==> src/rtl/twos_to_sign_mag.sv <==
// Bit-serial two's-complement to sign-magnitude decoder, LSB first.
// Each bit is copied until the first 1 is seen; later bits are inverted when the word is negative.
module twos_to_sign_mag #(
    parameter int unsigned WIDTH = 4
) (
    input  logic             clk,
    input  logic             rst,
    input  logic             in_valid,
    output logic             in_ready,
    input  logic [WIDTH-1:0] in_data,
    output logic             out_valid,
    input  logic             out_ready,
    output logic             out_sign,
    output logic [WIDTH-1:0] out_mag,
    output logic             busy
);

    localparam int unsigned        CNT_W = $clog2(WIDTH);
    localparam logic [CNT_W-1:0]   LAST  = CNT_W'(WIDTH - 1);

    typedef enum logic [1:0] {
        IDLE = 2'd0,
        CONV = 2'd1,
        DONE = 2'd2
    } state_t;

    state_t             state_q, state_d;
    logic [WIDTH-1:0]   shift_q, shift_d;
    logic [WIDTH-1:0]   mag_q,   mag_d;
    logic [CNT_W-1:0]   cnt_q,   cnt_d;
    logic               seen_q,  seen_d;
    logic               sign_q,  sign_d;
    logic               mag_bit;

    // State and datapath registers
    always_ff @(posedge clk or posedge rst) begin
        if (rst) begin
            state_q <= IDLE;
            shift_q <= '0;
            mag_q   <= '0;
            cnt_q   <= '0;
            seen_q  <= 1'b0;
            sign_q  <= 1'b0;
        end else begin
            state_q <= state_d;
            shift_q <= shift_d;
            mag_q   <= mag_d;
            cnt_q   <= cnt_d;
            seen_q  <= seen_d;
            sign_q  <= sign_d;
        end
    end

    // Next-state and datapath update
    always_comb begin
        state_d = state_q;
        shift_d = shift_q;
        mag_d   = mag_q;
        cnt_d   = cnt_q;
        seen_d  = seen_q;
        sign_d  = sign_q;
        mag_bit = 1'b0;

        case (state_q)
            IDLE: begin
                if (in_valid) begin
                    shift_d = in_data;
                    sign_d  = in_data[WIDTH-1];
                    mag_d   = '0;
                    cnt_d   = '0;
                    seen_d  = 1'b0;
                    state_d = CONV;
                end
            end
            CONV: begin
                // Magnitude fills from the top so bit i lands at index i after WIDTH shifts
                mag_bit = (sign_q && seen_q) ? ~shift_q[0] : shift_q[0];
                seen_d  = seen_q | shift_q[0];
                mag_d   = {mag_bit, mag_q[WIDTH-1:1]};
                shift_d = shift_q >> 1;
                cnt_d   = cnt_q + CNT_W'(1);
                if (cnt_q == LAST) begin
                    state_d = DONE;
                end
            end
            DONE: begin
                if (out_ready) begin
                    state_d = IDLE;
                end
            end
            default: state_d = IDLE;
        endcase
    end

    // in_ready is masked by rst because the state already reads IDLE during reset
    assign in_ready  = (state_q == IDLE) && !rst;
    assign out_valid = (state_q == DONE);
    assign busy      = (state_q != IDLE);
    assign out_sign  = sign_q;
    assign out_mag   = mag_q;

endmodule

==> config.mk <==
export PLATFORM = asap7
export DESIGN_NAME = twos_to_sign_mag
export DESIGN_NICKNAME = d
export VERILOG_FILES = /design/src/rtl/twos_to_sign_mag.sv
export SDC_FILE = /design/constraint.sdc
export NUM_CORES = 1
export LEC_CHECK = 0
export BUFFER_PORTS_ARGS = -buffer_cell BUFx4_ASAP7_75t_R
export CORE_MARGIN = 2
export CORE_UTILIZATION = 50
export CORNER = TC
export DETAILED_ROUTE_END_ITERATION = 8
export GPL_ROUTABILITY_DRIVEN = 0
export PLACE_DENSITY_LB_ADDON = 0.08
export SLEW_MARGIN = 20
export SYNTH_ARGS = -nofsm -noshare
export SYNTH_HDL_FRONTEND = slang
export SYNTH_SLANG_ARGS = --single-unit
==> constraint.sdc <==
# times in ps, capacitances in fF
create_clock -name clk -period 260 [get_ports clk]
set_input_delay 26 -clock clk [delete_from_list [all_inputs] [get_ports clk]]
set_output_delay 26 -clock clk [all_outputs]
set_load 1 [all_outputs]
==> results.toml, run 1 <==
[cells_and_area]
drive_gt1_share_pct = 31.7
layout_commonest_cell = "BUFx4"
n_fill_cell = 113
mostFrequentLayoutCells = "BUFx4, INVx1, DFFASRHQNx1, TIEHIx1, AND3x1"
seq_area_um2 = 5.31
multi_input_area_um2 = 4.20
fin_area_um2 = 13.9
nets = 113
syn_to_final_growth_pct = 29.8
n_antenna_cell = 0

[yosys]
synth_comb_area_leader = "compound AO/OA/AOI/OAI gates"
synthFlopType = "DFFASRHQNx1"
netlist_area_um2 = 10.7
synthDistinctLibCells = 23
synth_top_area_share_pct = 49.6
synthSimpleGateAreaFrac_pct = 15.1
synth_top_area_cell = "DFFASRHQNx1"
synth-xor-area-share_pct = 0
async_flop_share_pct = 100
synth_area_leaders = "DFFASRHQNx1, AND3x1, INVx1"
synth_compound_area_share_pct = 24.1
syn_inst = 73
synthAdderAreaFrac_pct = 0
syn_avg_cell_area_um2 = 0.147
ys_warn_count = 1
yosysSeqAreaShare_pct = 49.6
synth-seq-cells = 14

[worst_setup_path]
crit_chain = "INVx3, AND2x2, BUFx4"
cp_num_buf_inv = 2
critPathSlowestCell = "DFFASRHQNx1"
reg2reg_from = "state_q[1]$_DFFE_PP0P_"
critPathArrivalTime_ps = 221
path_class = "reg -> out"
r2r_end = "cnt_q[1]$_DFFE_PP0P_"
startpoint_type = "flip-flop"
r2r_cells = 3
critPathRequiredTime_ps = 234
critPathMaxStageDelay_ps = 100
crit_fanout = 10
r2r_slack_ps = 48
cp_top_family = "flip-flops"
critPathCaptureType = "output pin"

[clocking]
clk_path_buf_depth = 2
cts_made_buffers = 3
path_clk_slew_ps = 26
clock_sinks = 14
cts_tree = "built"
clkLatencyLatePin_ps = 42
cts_resized = 0
htreeDepth = 1
cts_setup_buffers = 0
cts-hold-fix-buffers = 0
ctsRootBufferMaster = "BUFx2"

[drt]
wirelength_um = 209
dr.pass1.iters = 3
drc = 0
route.m4.wl_um = 20
drt_iter0_markers = 33
wl_m2_um = 70
routedWlPerCell_um = 1.54
drt-vias-per-instance = 5.68
via_count = 773
topRoutingLayerUsed = "M5"
dr_wl_m3_um = 106
ant_nets = 0

[timing]
finClkSkew_ps = 2.91
layout_setup_ws_ps = 13.4
max_slew_margin_pct = 63.8
setup_tns_ps = 0
slew_violations = 0
finalHoldViolations = 0
setup_viol = 0
fin_crit_ps = 247
rsz0062_at_grt = "no"
fin_crit_sh_pct = 94.8
fmax_ghz = 4.06
tightest_slew_ps = 116

[floorplanning]
start_util_pct = 54.6
die-width_um = 8.63
fp.dieH_um = 8.63
core-area_um2 = 19.6
rows = 16
die_area_um2 = 74.4
ios = 16

[grt]
first_global_vias = 751
grt_pass1_wl_um = 343
grt_max_degree = 15
grt-ovfl-total = 0
grt_use_total_pct = 3.54

[outcome]
status = "finished clean"

[worst_hold_path]
worstHoldPathCells = 3
holdPathEnd = "state_q[1]$_DFFE_PP0P_"
min_from = "out_ready"
hold_class = "in -> reg"

[power_and_ir_drop]
leakage_uw = 0.00915
swShare_pct = 35.7
vdd_drop_max_mv = 8.28
p_comb_share_pct = 48.8
p_int_uw = 213
p_clk_share_pct = 13.6
p_per_area_nw_per_um2 = 23900
seq_power_share_pct = 37.6
power_uw = 331
switching_power_uw = 118

[placement]
portBuffers = 15
post-place-ws_ps = 51.8
hpwlAfterDp_um = 167
placed_area_um2 = 13.5

[job]
cap_violations = 0
[tightest hold or removal path: cells and delay by family]
family,cells,cell delay [ps]
AOI/OAI and AO/OA,1,18
buffers and inverters,2,25
[power by group through the flow]
stage | clock network [uW] | registers (uW) | logic [uW]
3_3_place_gp | 0 | 125 | 161
3_5_place_dp | 0 | 127 | 162
4_1_cts | 46.0 | 125 | 163
5_1_grt | 48.1 | 127 | 170
2_1_floorplan | 0 | 122 | 125
6_report | 45.2 | 124 | 162
[stage by stage]
stage	std cells	util, %	hold slack, ps
2_1_floorplan	86	-	33.6
3_3_place_gp	132	68.9	59.6
3_5_place_dp	132	68.9	60.2
4_1_cts	136	70.9	8.70
5_1_grt	136	70.9	7.31
6_report	136	70.9	9.58
[logic make-up after synthesis]
group	after synthesis
compound gates	22
buf+inv	19
flops	14
other cells	1
simple gates	17
[cells in the mapped netlist (2+ instances only)]
master	count
AND3x1	7
OR3x1	3
AO221x1	2
OAI21x1	2
AO32x1	5
BUFx6f	2
OA21x2	4
NOR2x1	3
DFFASRHQNx1	14
AO22x1	2
AO21x1	4
INVx1	14
[metal layers]
layer	track usage, %	vias to the layer above
M3	6.95	46
M4	1.39	14
M2	7.07	415
M6	0	0
M5	1.85	0
M1	-	298
M7	0	-
[state kept, by name, indices dropped and copies added (netlist names)]
| name | cells |
|---|---|
| cnt_q | 2 |
| out_sign | 1 |
| seen_q | 1 |
| shift_q | 4 |
| out_mag | 4 |
| state_q | 2 |
[cell type report]
class	count	share of cell area, %
Sequential cell	14	38.2
Multi-Input combinational cell	39	30.2
Timing Repair Buffer	17	12.3
Tap cell	32	6.72
Inverter	16	5.35
Tie cell	14	4.41
Clock buffer	4	2.83
[worst max path at each step]
| stage | startpoint | end | slack, ps | depth (start not counted) |
|---|---|---|---|---|
| after floorplan | state_q[1]$_DFFE_PP0P_ | cnt_q[1]$_DFFE_PP0P_ | 71 | 3 |
| after global placement | state_q[1]$_DFFE_PP0P_ | cnt_q[1]$_DFFE_PP0P_ | 54 | 3 |
| after detailed placement | state_q[1]$_DFFE_PP0P_ | cnt_q[1]$_DFFE_PP0P_ | 52 | 3 |
| after CTS | state_q[1]$_DFFE_PP0P_ | out_valid | 13 | 3 |
| after global routing | state_q[1]$_DFFE_PP0P_ | out_valid | 6 | 3 |
| final | state_q[1]$_DFFE_PP0P_ | out_valid | 13 | 3 |
Note: power is estimated with default switching activity, not from simulation.
==> inputs of run 2 (changes only) <==
--- a/config.mk
+++ b/config.mk
@@ -6,8 +6,11 @@
 export NUM_CORES = 1
 export LEC_CHECK = 0
 export BUFFER_PORTS_ARGS = -buffer_cell BUFx4_ASAP7_75t_R
+export CELL_PAD_IN_SITES_DETAIL_PLACEMENT = 0
+export CELL_PAD_IN_SITES_GLOBAL_PLACEMENT = 1
+export CORE_ASPECT_RATIO = 0.7
 export CORE_MARGIN = 2
-export CORE_UTILIZATION = 50
+export CORE_UTILIZATION = 43
 export CORNER = TC
 export DETAILED_ROUTE_END_ITERATION = 8
 export GPL_ROUTABILITY_DRIVEN = 0
==> results.toml, run 2 (same netlist as run 1, synthesis figures left out) <==
[outcome]
status = "finished clean"

[power_and_ir_drop]
vdd_drop_max_mv = 10.5
leakage_uw = 0.00932
power_uw = 334
p_per_area_nw_per_um2 = 24100

[timing]
finClkSkew_ps = 3.11
whs_ps = 10.2
slew_violations = 0
setup_tns_ps = 0
fmax_ghz = 4.37
finalHoldViolations = 0
fin_crit_sh_pct = 88.1
fin_crit_ps = 229
max_slew_margin_pct = 63.4
setup_viol = 0
tightest_slew_ps = 117
rsz0062_at_grt = "no"
layout_setup_ws_ps = 31.0

[drt]
dr.pass1.iters = 3
routedWlPerCell_um = 1.58
ant_nets = 0
via_count = 764
dr_wl_m3_um = 89
topRoutingLayerUsed = "M5"
route.m4.wl_um = 26
wl_m2_um = 86
wirelength_um = 210
drc = 0
drt_iter0_markers = 56
drt-vias-per-instance = 5.74

[cells_and_area]
multi_input_area_um2 = 4.20
n_fill_cell = 124
seq_area_um2 = 5.31
layout.cells.non_filler = 133
n_antenna_cell = 0
layout_commonest_cell = "BUFx4"
nets = 114
drive_gt1_share_pct = 32.4
syn_to_final_growth_pct = 29.6
mostFrequentLayoutCells = "BUFx4, INVx1, DFFASRHQNx1, TIEHIx1, AND3x1"

[worst_setup_path]
path_depth = 4
r2r_end = "out_mag[3]$_DFFE_PP0P_"
r2r_cells = 4
crit_chain = "BUFx3, INVx3, AND2x2, BUFx4"
critPathArrivalTime_ps = 203
path_class = "reg -> out"
critPathSlowestCell = "DFFASRHQNx1"
crit_fanout = 12
startpoint_type = "flip-flop"
critPathRequiredTime_ps = 234
reg2reg_from = "state_q[1]$_DFFE_PP0P_"
r2r_slack_ps = 73
critPathCaptureType = "output pin"
critPathMaxStageDelay_ps = 64
cp_top_family = "buffers and inverters"
cp_num_buf_inv = 3

[grt]
grt_max_degree = 15
grt-ovfl-total = 0
grt_use_total_pct = 3.36
grt_pass1_wl_um = 342
first_global_vias = 699

[placement]
post-place-ws_ps = 77.7
post-place-cells = 129
portBuffers = 15
hpwlAfterDp_um = 170

[worst_hold_path]
min_from = "out_ready"
holdPathEnd = "state_q[1]$_DFFE_PP0P_"
worstHoldPathCells = 3
hold_class = "in -> reg"

[clocking]
clock_sinks = 14
path_clk_slew_ps = 26
clk_path_buf_depth = 2
cts_resized = 0
cts_setup_buffers = 0
cts_made_buffers = 3
htreeDepth = 1
clkLatencyLatePin_ps = 42
cts_tree = "built"
cts-hold-fix-buffers = 0
ctsRootBufferMaster = "BUFx2"

[floorplanning]
fp.dieH_um = 8.17
die_area_um2 = 81.4
start_util_pct = 48.1
core-area_um2 = 22.2
die-width_um = 9.96
ios = 16
rows = 14

[job]
cap_violations = 0
## run 2: cell count changes in the layout (fill, tap and decap cells not counted), sizes merged
cell  change
BUF       +1
## run 2: stage by stage
stage               cell area (um^2)  utilization, %
CTS                             13.9            62.3
floorplan                       11.3               -
detailed placement              13.5            60.6
finish                          13.9            62.3
global placement                13.5            60.6
global route                    13.9            62.3
## run 2: power by group
part | total, uW | switching (uW) | internal [uW]
registers | 118 | 18.5 | 99.7
clock network | 45.2 | 20.5 | 24.7
logic | 171 | 79.9 | 90.6
total | 334 | 119 | 215
## run 2: layer usage
| metal | global-route usage (%) | vias to the layer above |
|---|---|---|
| M2 | 8.00 | 412 |
| M7 | 0 | - |
| M6 | 0 | 0 |
| M1 | - | 300 |
| M5 | 1.12 | 0 |
| M3 | 5.12 | 43 |
| M4 | 2.43 | 9 |
## run 2: tightest hold or removal path: cells and delay by family
kind	cells	cell delay [ps]
compound gates	1	18
buf+inv	2	26
## run 2: worst max-delay path by stage
stage                                   endpoint                   start
after floorplan             cnt_q[1]$_DFFE_PP0P_  state_q[1]$_DFFE_PP0P_
after global placement    shift_q[0]$_DFFE_PP0P_  state_q[1]$_DFFE_PP0P_
after detailed placement  shift_q[0]$_DFFE_PP0P_  state_q[1]$_DFFE_PP0P_
after CTS                              out_valid  state_q[1]$_DFFE_PP0P_
after global routing                   out_valid  state_q[1]$_DFFE_PP0P_
final                                  out_valid  state_q[1]$_DFFE_PP0P_
## run 2: final cells by class
class	count	area share, %
clock buffers	4	2.84
inverters	16	5.36
multi-input cells	39	30.3
flip-flops and latches	14	38.3
well taps	28	5.89
tie cells	14	4.42
repair buffers	18	12.9
==> inputs of run 3 (changes only) <==
--- a/config.mk
+++ b/config.mk
@@ -5,12 +5,13 @@
 export SDC_FILE = /design/constraint.sdc
 export NUM_CORES = 1
 export LEC_CHECK = 0
+export ABC_AREA = 1
 export BUFFER_PORTS_ARGS = -buffer_cell BUFx4_ASAP7_75t_R
 export CELL_PAD_IN_SITES_DETAIL_PLACEMENT = 0
 export CELL_PAD_IN_SITES_GLOBAL_PLACEMENT = 1
 export CORE_ASPECT_RATIO = 0.7
 export CORE_MARGIN = 2
-export CORE_UTILIZATION = 43
+export CORE_UTILIZATION = 40
 export CORNER = TC
 export DETAILED_ROUTE_END_ITERATION = 8
 export GPL_ROUTABILITY_DRIVEN = 0
==> constraint.sdc (replaced) <==
# times in ps, capacitances in fF
create_clock -name clk -period 190 [get_ports clk]
set_input_delay 19 -clock clk [delete_from_list [all_inputs] [get_ports clk]]
set_output_delay 19 -clock clk [all_outputs]
set_load 1 [all_outputs]
==> results.toml, run 3 <==
[outcome]
status = "finished with violations"
violations = "setup timing"

[drt]
drt-vias-per-instance = 4.93
drc = 0
ant_nets = 0
dr.pass1.iters = 2
via_count = 769
wirelength_um = 210
route.m4.wl_um = 12
wl_m2_um = 82
dr_wl_m3_um = 100
routedWlPerCell_um = 1.35
drt_iter0_markers = 24

[worst_hold_path]
min_from = "in_data[3]"
hold_class = "in -> reg"
worstHoldPathCells = 3
holdPathEnd = "out_sign$_DFFE_PP0P_"

[worst_setup_path]
critPathRequiredTime_ps = 171
critPathArrivalTime_ps = 190
critPathMaxStageDelay_ps = 63
reg2reg_from = "state_q[1]$_DFFE_PP0P_"
path_class = "reg -> out"
critPathCaptureType = "output pin"
startpoint_type = "flip-flop"
r2r_cells = 6
r2r_end = "shift_q[0]$_DFFE_PP0P_"
crit_chain = "BUFx6f, BUFx12f, NAND2x2, NOR2x1, BUFx4f"
crit_fanout = 3
critPathSlowestCell = "DFFASRHQNx1"
r2r_slack_ps = -17

[grt]
grt_pass1_wl_um = 358
grt_use_total_pct = 3.24
grt_use_m3_pct = 6.40
use_m4_pct = 1.83
first_global_vias = 783
top_usage_layer = "M3"
grt_use_m2_pct = 6.30
grt_max_degree = 15
grt-ovfl-total = 0

[power_and_ir_drop]
p_int_uw = 386
vdd_drop_max_mv = 8.09
swShare_pct = 41.3
p_clk_share_pct = 6.5
p_per_area_nw_per_um2 = 39700
p_comb_share_pct = 64.9
switching_power_uw = 271
power_uw = 658
leakage_uw = 0.0126
seq_power_share_pct = 28.6

[cells_and_area]
syn_to_final_growth_pct = 40.7
n_antenna_cell = 0
multi_input_area_um2 = 5.04
n_fill_cell = 168
layout_commonest_cell = "INVx1"
layout.cells.non_filler = 156
drive_gt1_share_pct = 35.5
nets = 134
seq_area_um2 = 5.31
mostFrequentLayoutCells = "INVx1, DFFASRHQNx1, TIEHIx1, BUFx4"
fin_area_um2 = 16.6

[yosys]
synth_top_area_share_pct = 45.0
syn_inst = 79
netlist_area_um2 = 11.8
synth_top_area_cell = "DFFASRHQNx1"
yosysMostFrequentCell = "INVx1"
yosysSeqAreaShare_pct = 45.0
ys_top_cells_by_count = "INVx1, DFFASRHQNx1, OAI21x1"
synth-seq-cells = 14
ys_warn_count = 1
synthDistinctLibCells = 19
syn_avg_cell_area_um2 = 0.149
async_flop_share_pct = 100
synthFlopType = "DFFASRHQNx1"
synth_area_leaders = "DFFASRHQNx1, OAI21x1, NAND2x1"

[timing]
max_slew_margin_pct = 61.5
finalHoldViolations = 0
fin_crit_ps = 209
tightest_slew_ps = 123
finClkSkew_ps = 2.90
setup_tns_ps = -155
fin_crit_sh_pct = 110
rsz0062_at_grt = "yes"
slew_violations = 0
setup_viol = 13
layout_setup_ws_ps = -19.3
fmax_ghz = 4.78

[clocking]
htreeDepth = 1
cts_made_buffers = 3
cts_tree = "built"
clkLatencyLatePin_ps = 42
ctsRootBufferMaster = "BUFx2"
path_clk_slew_ps = 25
cts-hold-fix-buffers = 0
clk_path_buf_depth = 2
clock_sinks = 14

[placement]
placed_area_um2 = 15.0
hpwlAfterDp_um = 169
post-place-cells = 143
post-place-ws_ps = -11.8
portBuffers = 15

[floorplanning]
start_util_pct = 42.4
rows = 16
die_area_um2 = 89.6
die-width_um = 10.5
ios = 16
core-area_um2 = 27.8
fp.dieH_um = 8.54

[job]
cap_violations = 0
[run 3: changes by cell type in the layout (fill, tap and decap cells not counted), sizes merged, moves of 5 or more]
cell	previous run	this run
BUF	22	35
NAND2	1	10
OAI21	2	10
AND3	7	0
NOR2	3	9
AO21	5	0
AO32	5	0
AOI21	0	5
[run 3: worst max path at each step]
stage | start | end | slack, ps | cells after the start
2_1_floorplan | state_q[1]$_DFFE_PP0P_ | shift_q[0]$_DFFE_PP0P_ | 6 | 6
3_3_place_gp | state_q[0]$_DFFE_PP0P_ | cnt_q[1]$_DFFE_PP0P_ | -8 | 4
3_5_place_dp | state_q[0]$_DFFE_PP0P_ | cnt_q[1]$_DFFE_PP0P_ | -12 | 4
4_1_cts | state_q[1]$_DFFE_PP0P_ | in_ready | -25 | 5
5_1_grt | state_q[1]$_DFFE_PP0P_ | in_ready | -25 | 5
6_report | state_q[1]$_DFFE_PP0P_ | in_ready | -19 | 5
[run 3: cell families after synthesis]
family / after synthesis / synth area share (%)
compound gates: 20 / 20.5
xor+xnor: 1 / 1.36
buf+inv: 20 / 12.3
flops: 14 / 45.0
other cells: 1 / 0.371
simple gates: 23 / 20.4
[run 3: layout make-up]
cell class | count | area share (%)
clock buffer | 3 | 1.32
timing repair buffer | 32 | 21.5
tap | 32 | 5.63
tie | 14 | 3.69
inverter | 17 | 5.36
multi-input combinational | 44 | 30.4
sequential | 14 | 32.0
[run 3: timing repair]
action,in CTS,in global routing
setup buffers,9,1
endpoints found under the setup margin,14,16
hold endpoints to repair,0,0
pin swaps,3,6
gates resized for setup,4,5
[run 3: per-layer routing]
layer	part of all wire [%]	vias up
M1	-	319
M2	39	410
M3	48	26
M4	5.7	14
M5	7.1	0
M6	0	0
M7	0	-
[run 3: per-stage QoR]
step / utilization, % / hold slack, ps
2_1_floorplan: - / 26.0
3_3_place_gp: 54.0 / 53.7
3_5_place_dp: 54.0 / 53.5
4_1_cts: 58.8 / 2.68
5_1_grt: 59.7 / 2.74
6_report: 59.7 / 4.56
[run 3: power groups by stage]
stage / combinational, uW / sequential (uW) / clock, uW
floorplan: 274 / 187 / 0
global placement: 339 / 193 / 0
detailed placement: 342 / 194 / 0
CTS: 416 / 188 / 44.7
global route: 447 / 191 / 46.7
finish: 427 / 188 / 42.7
[run 3: worst max-delay path: cells and delay by family (launching register included)]
family                 cells  cell delay, ps
AND/OR/NAND/NOR            2              25
buffers and inverters      3              60
flip-flops                 1              63
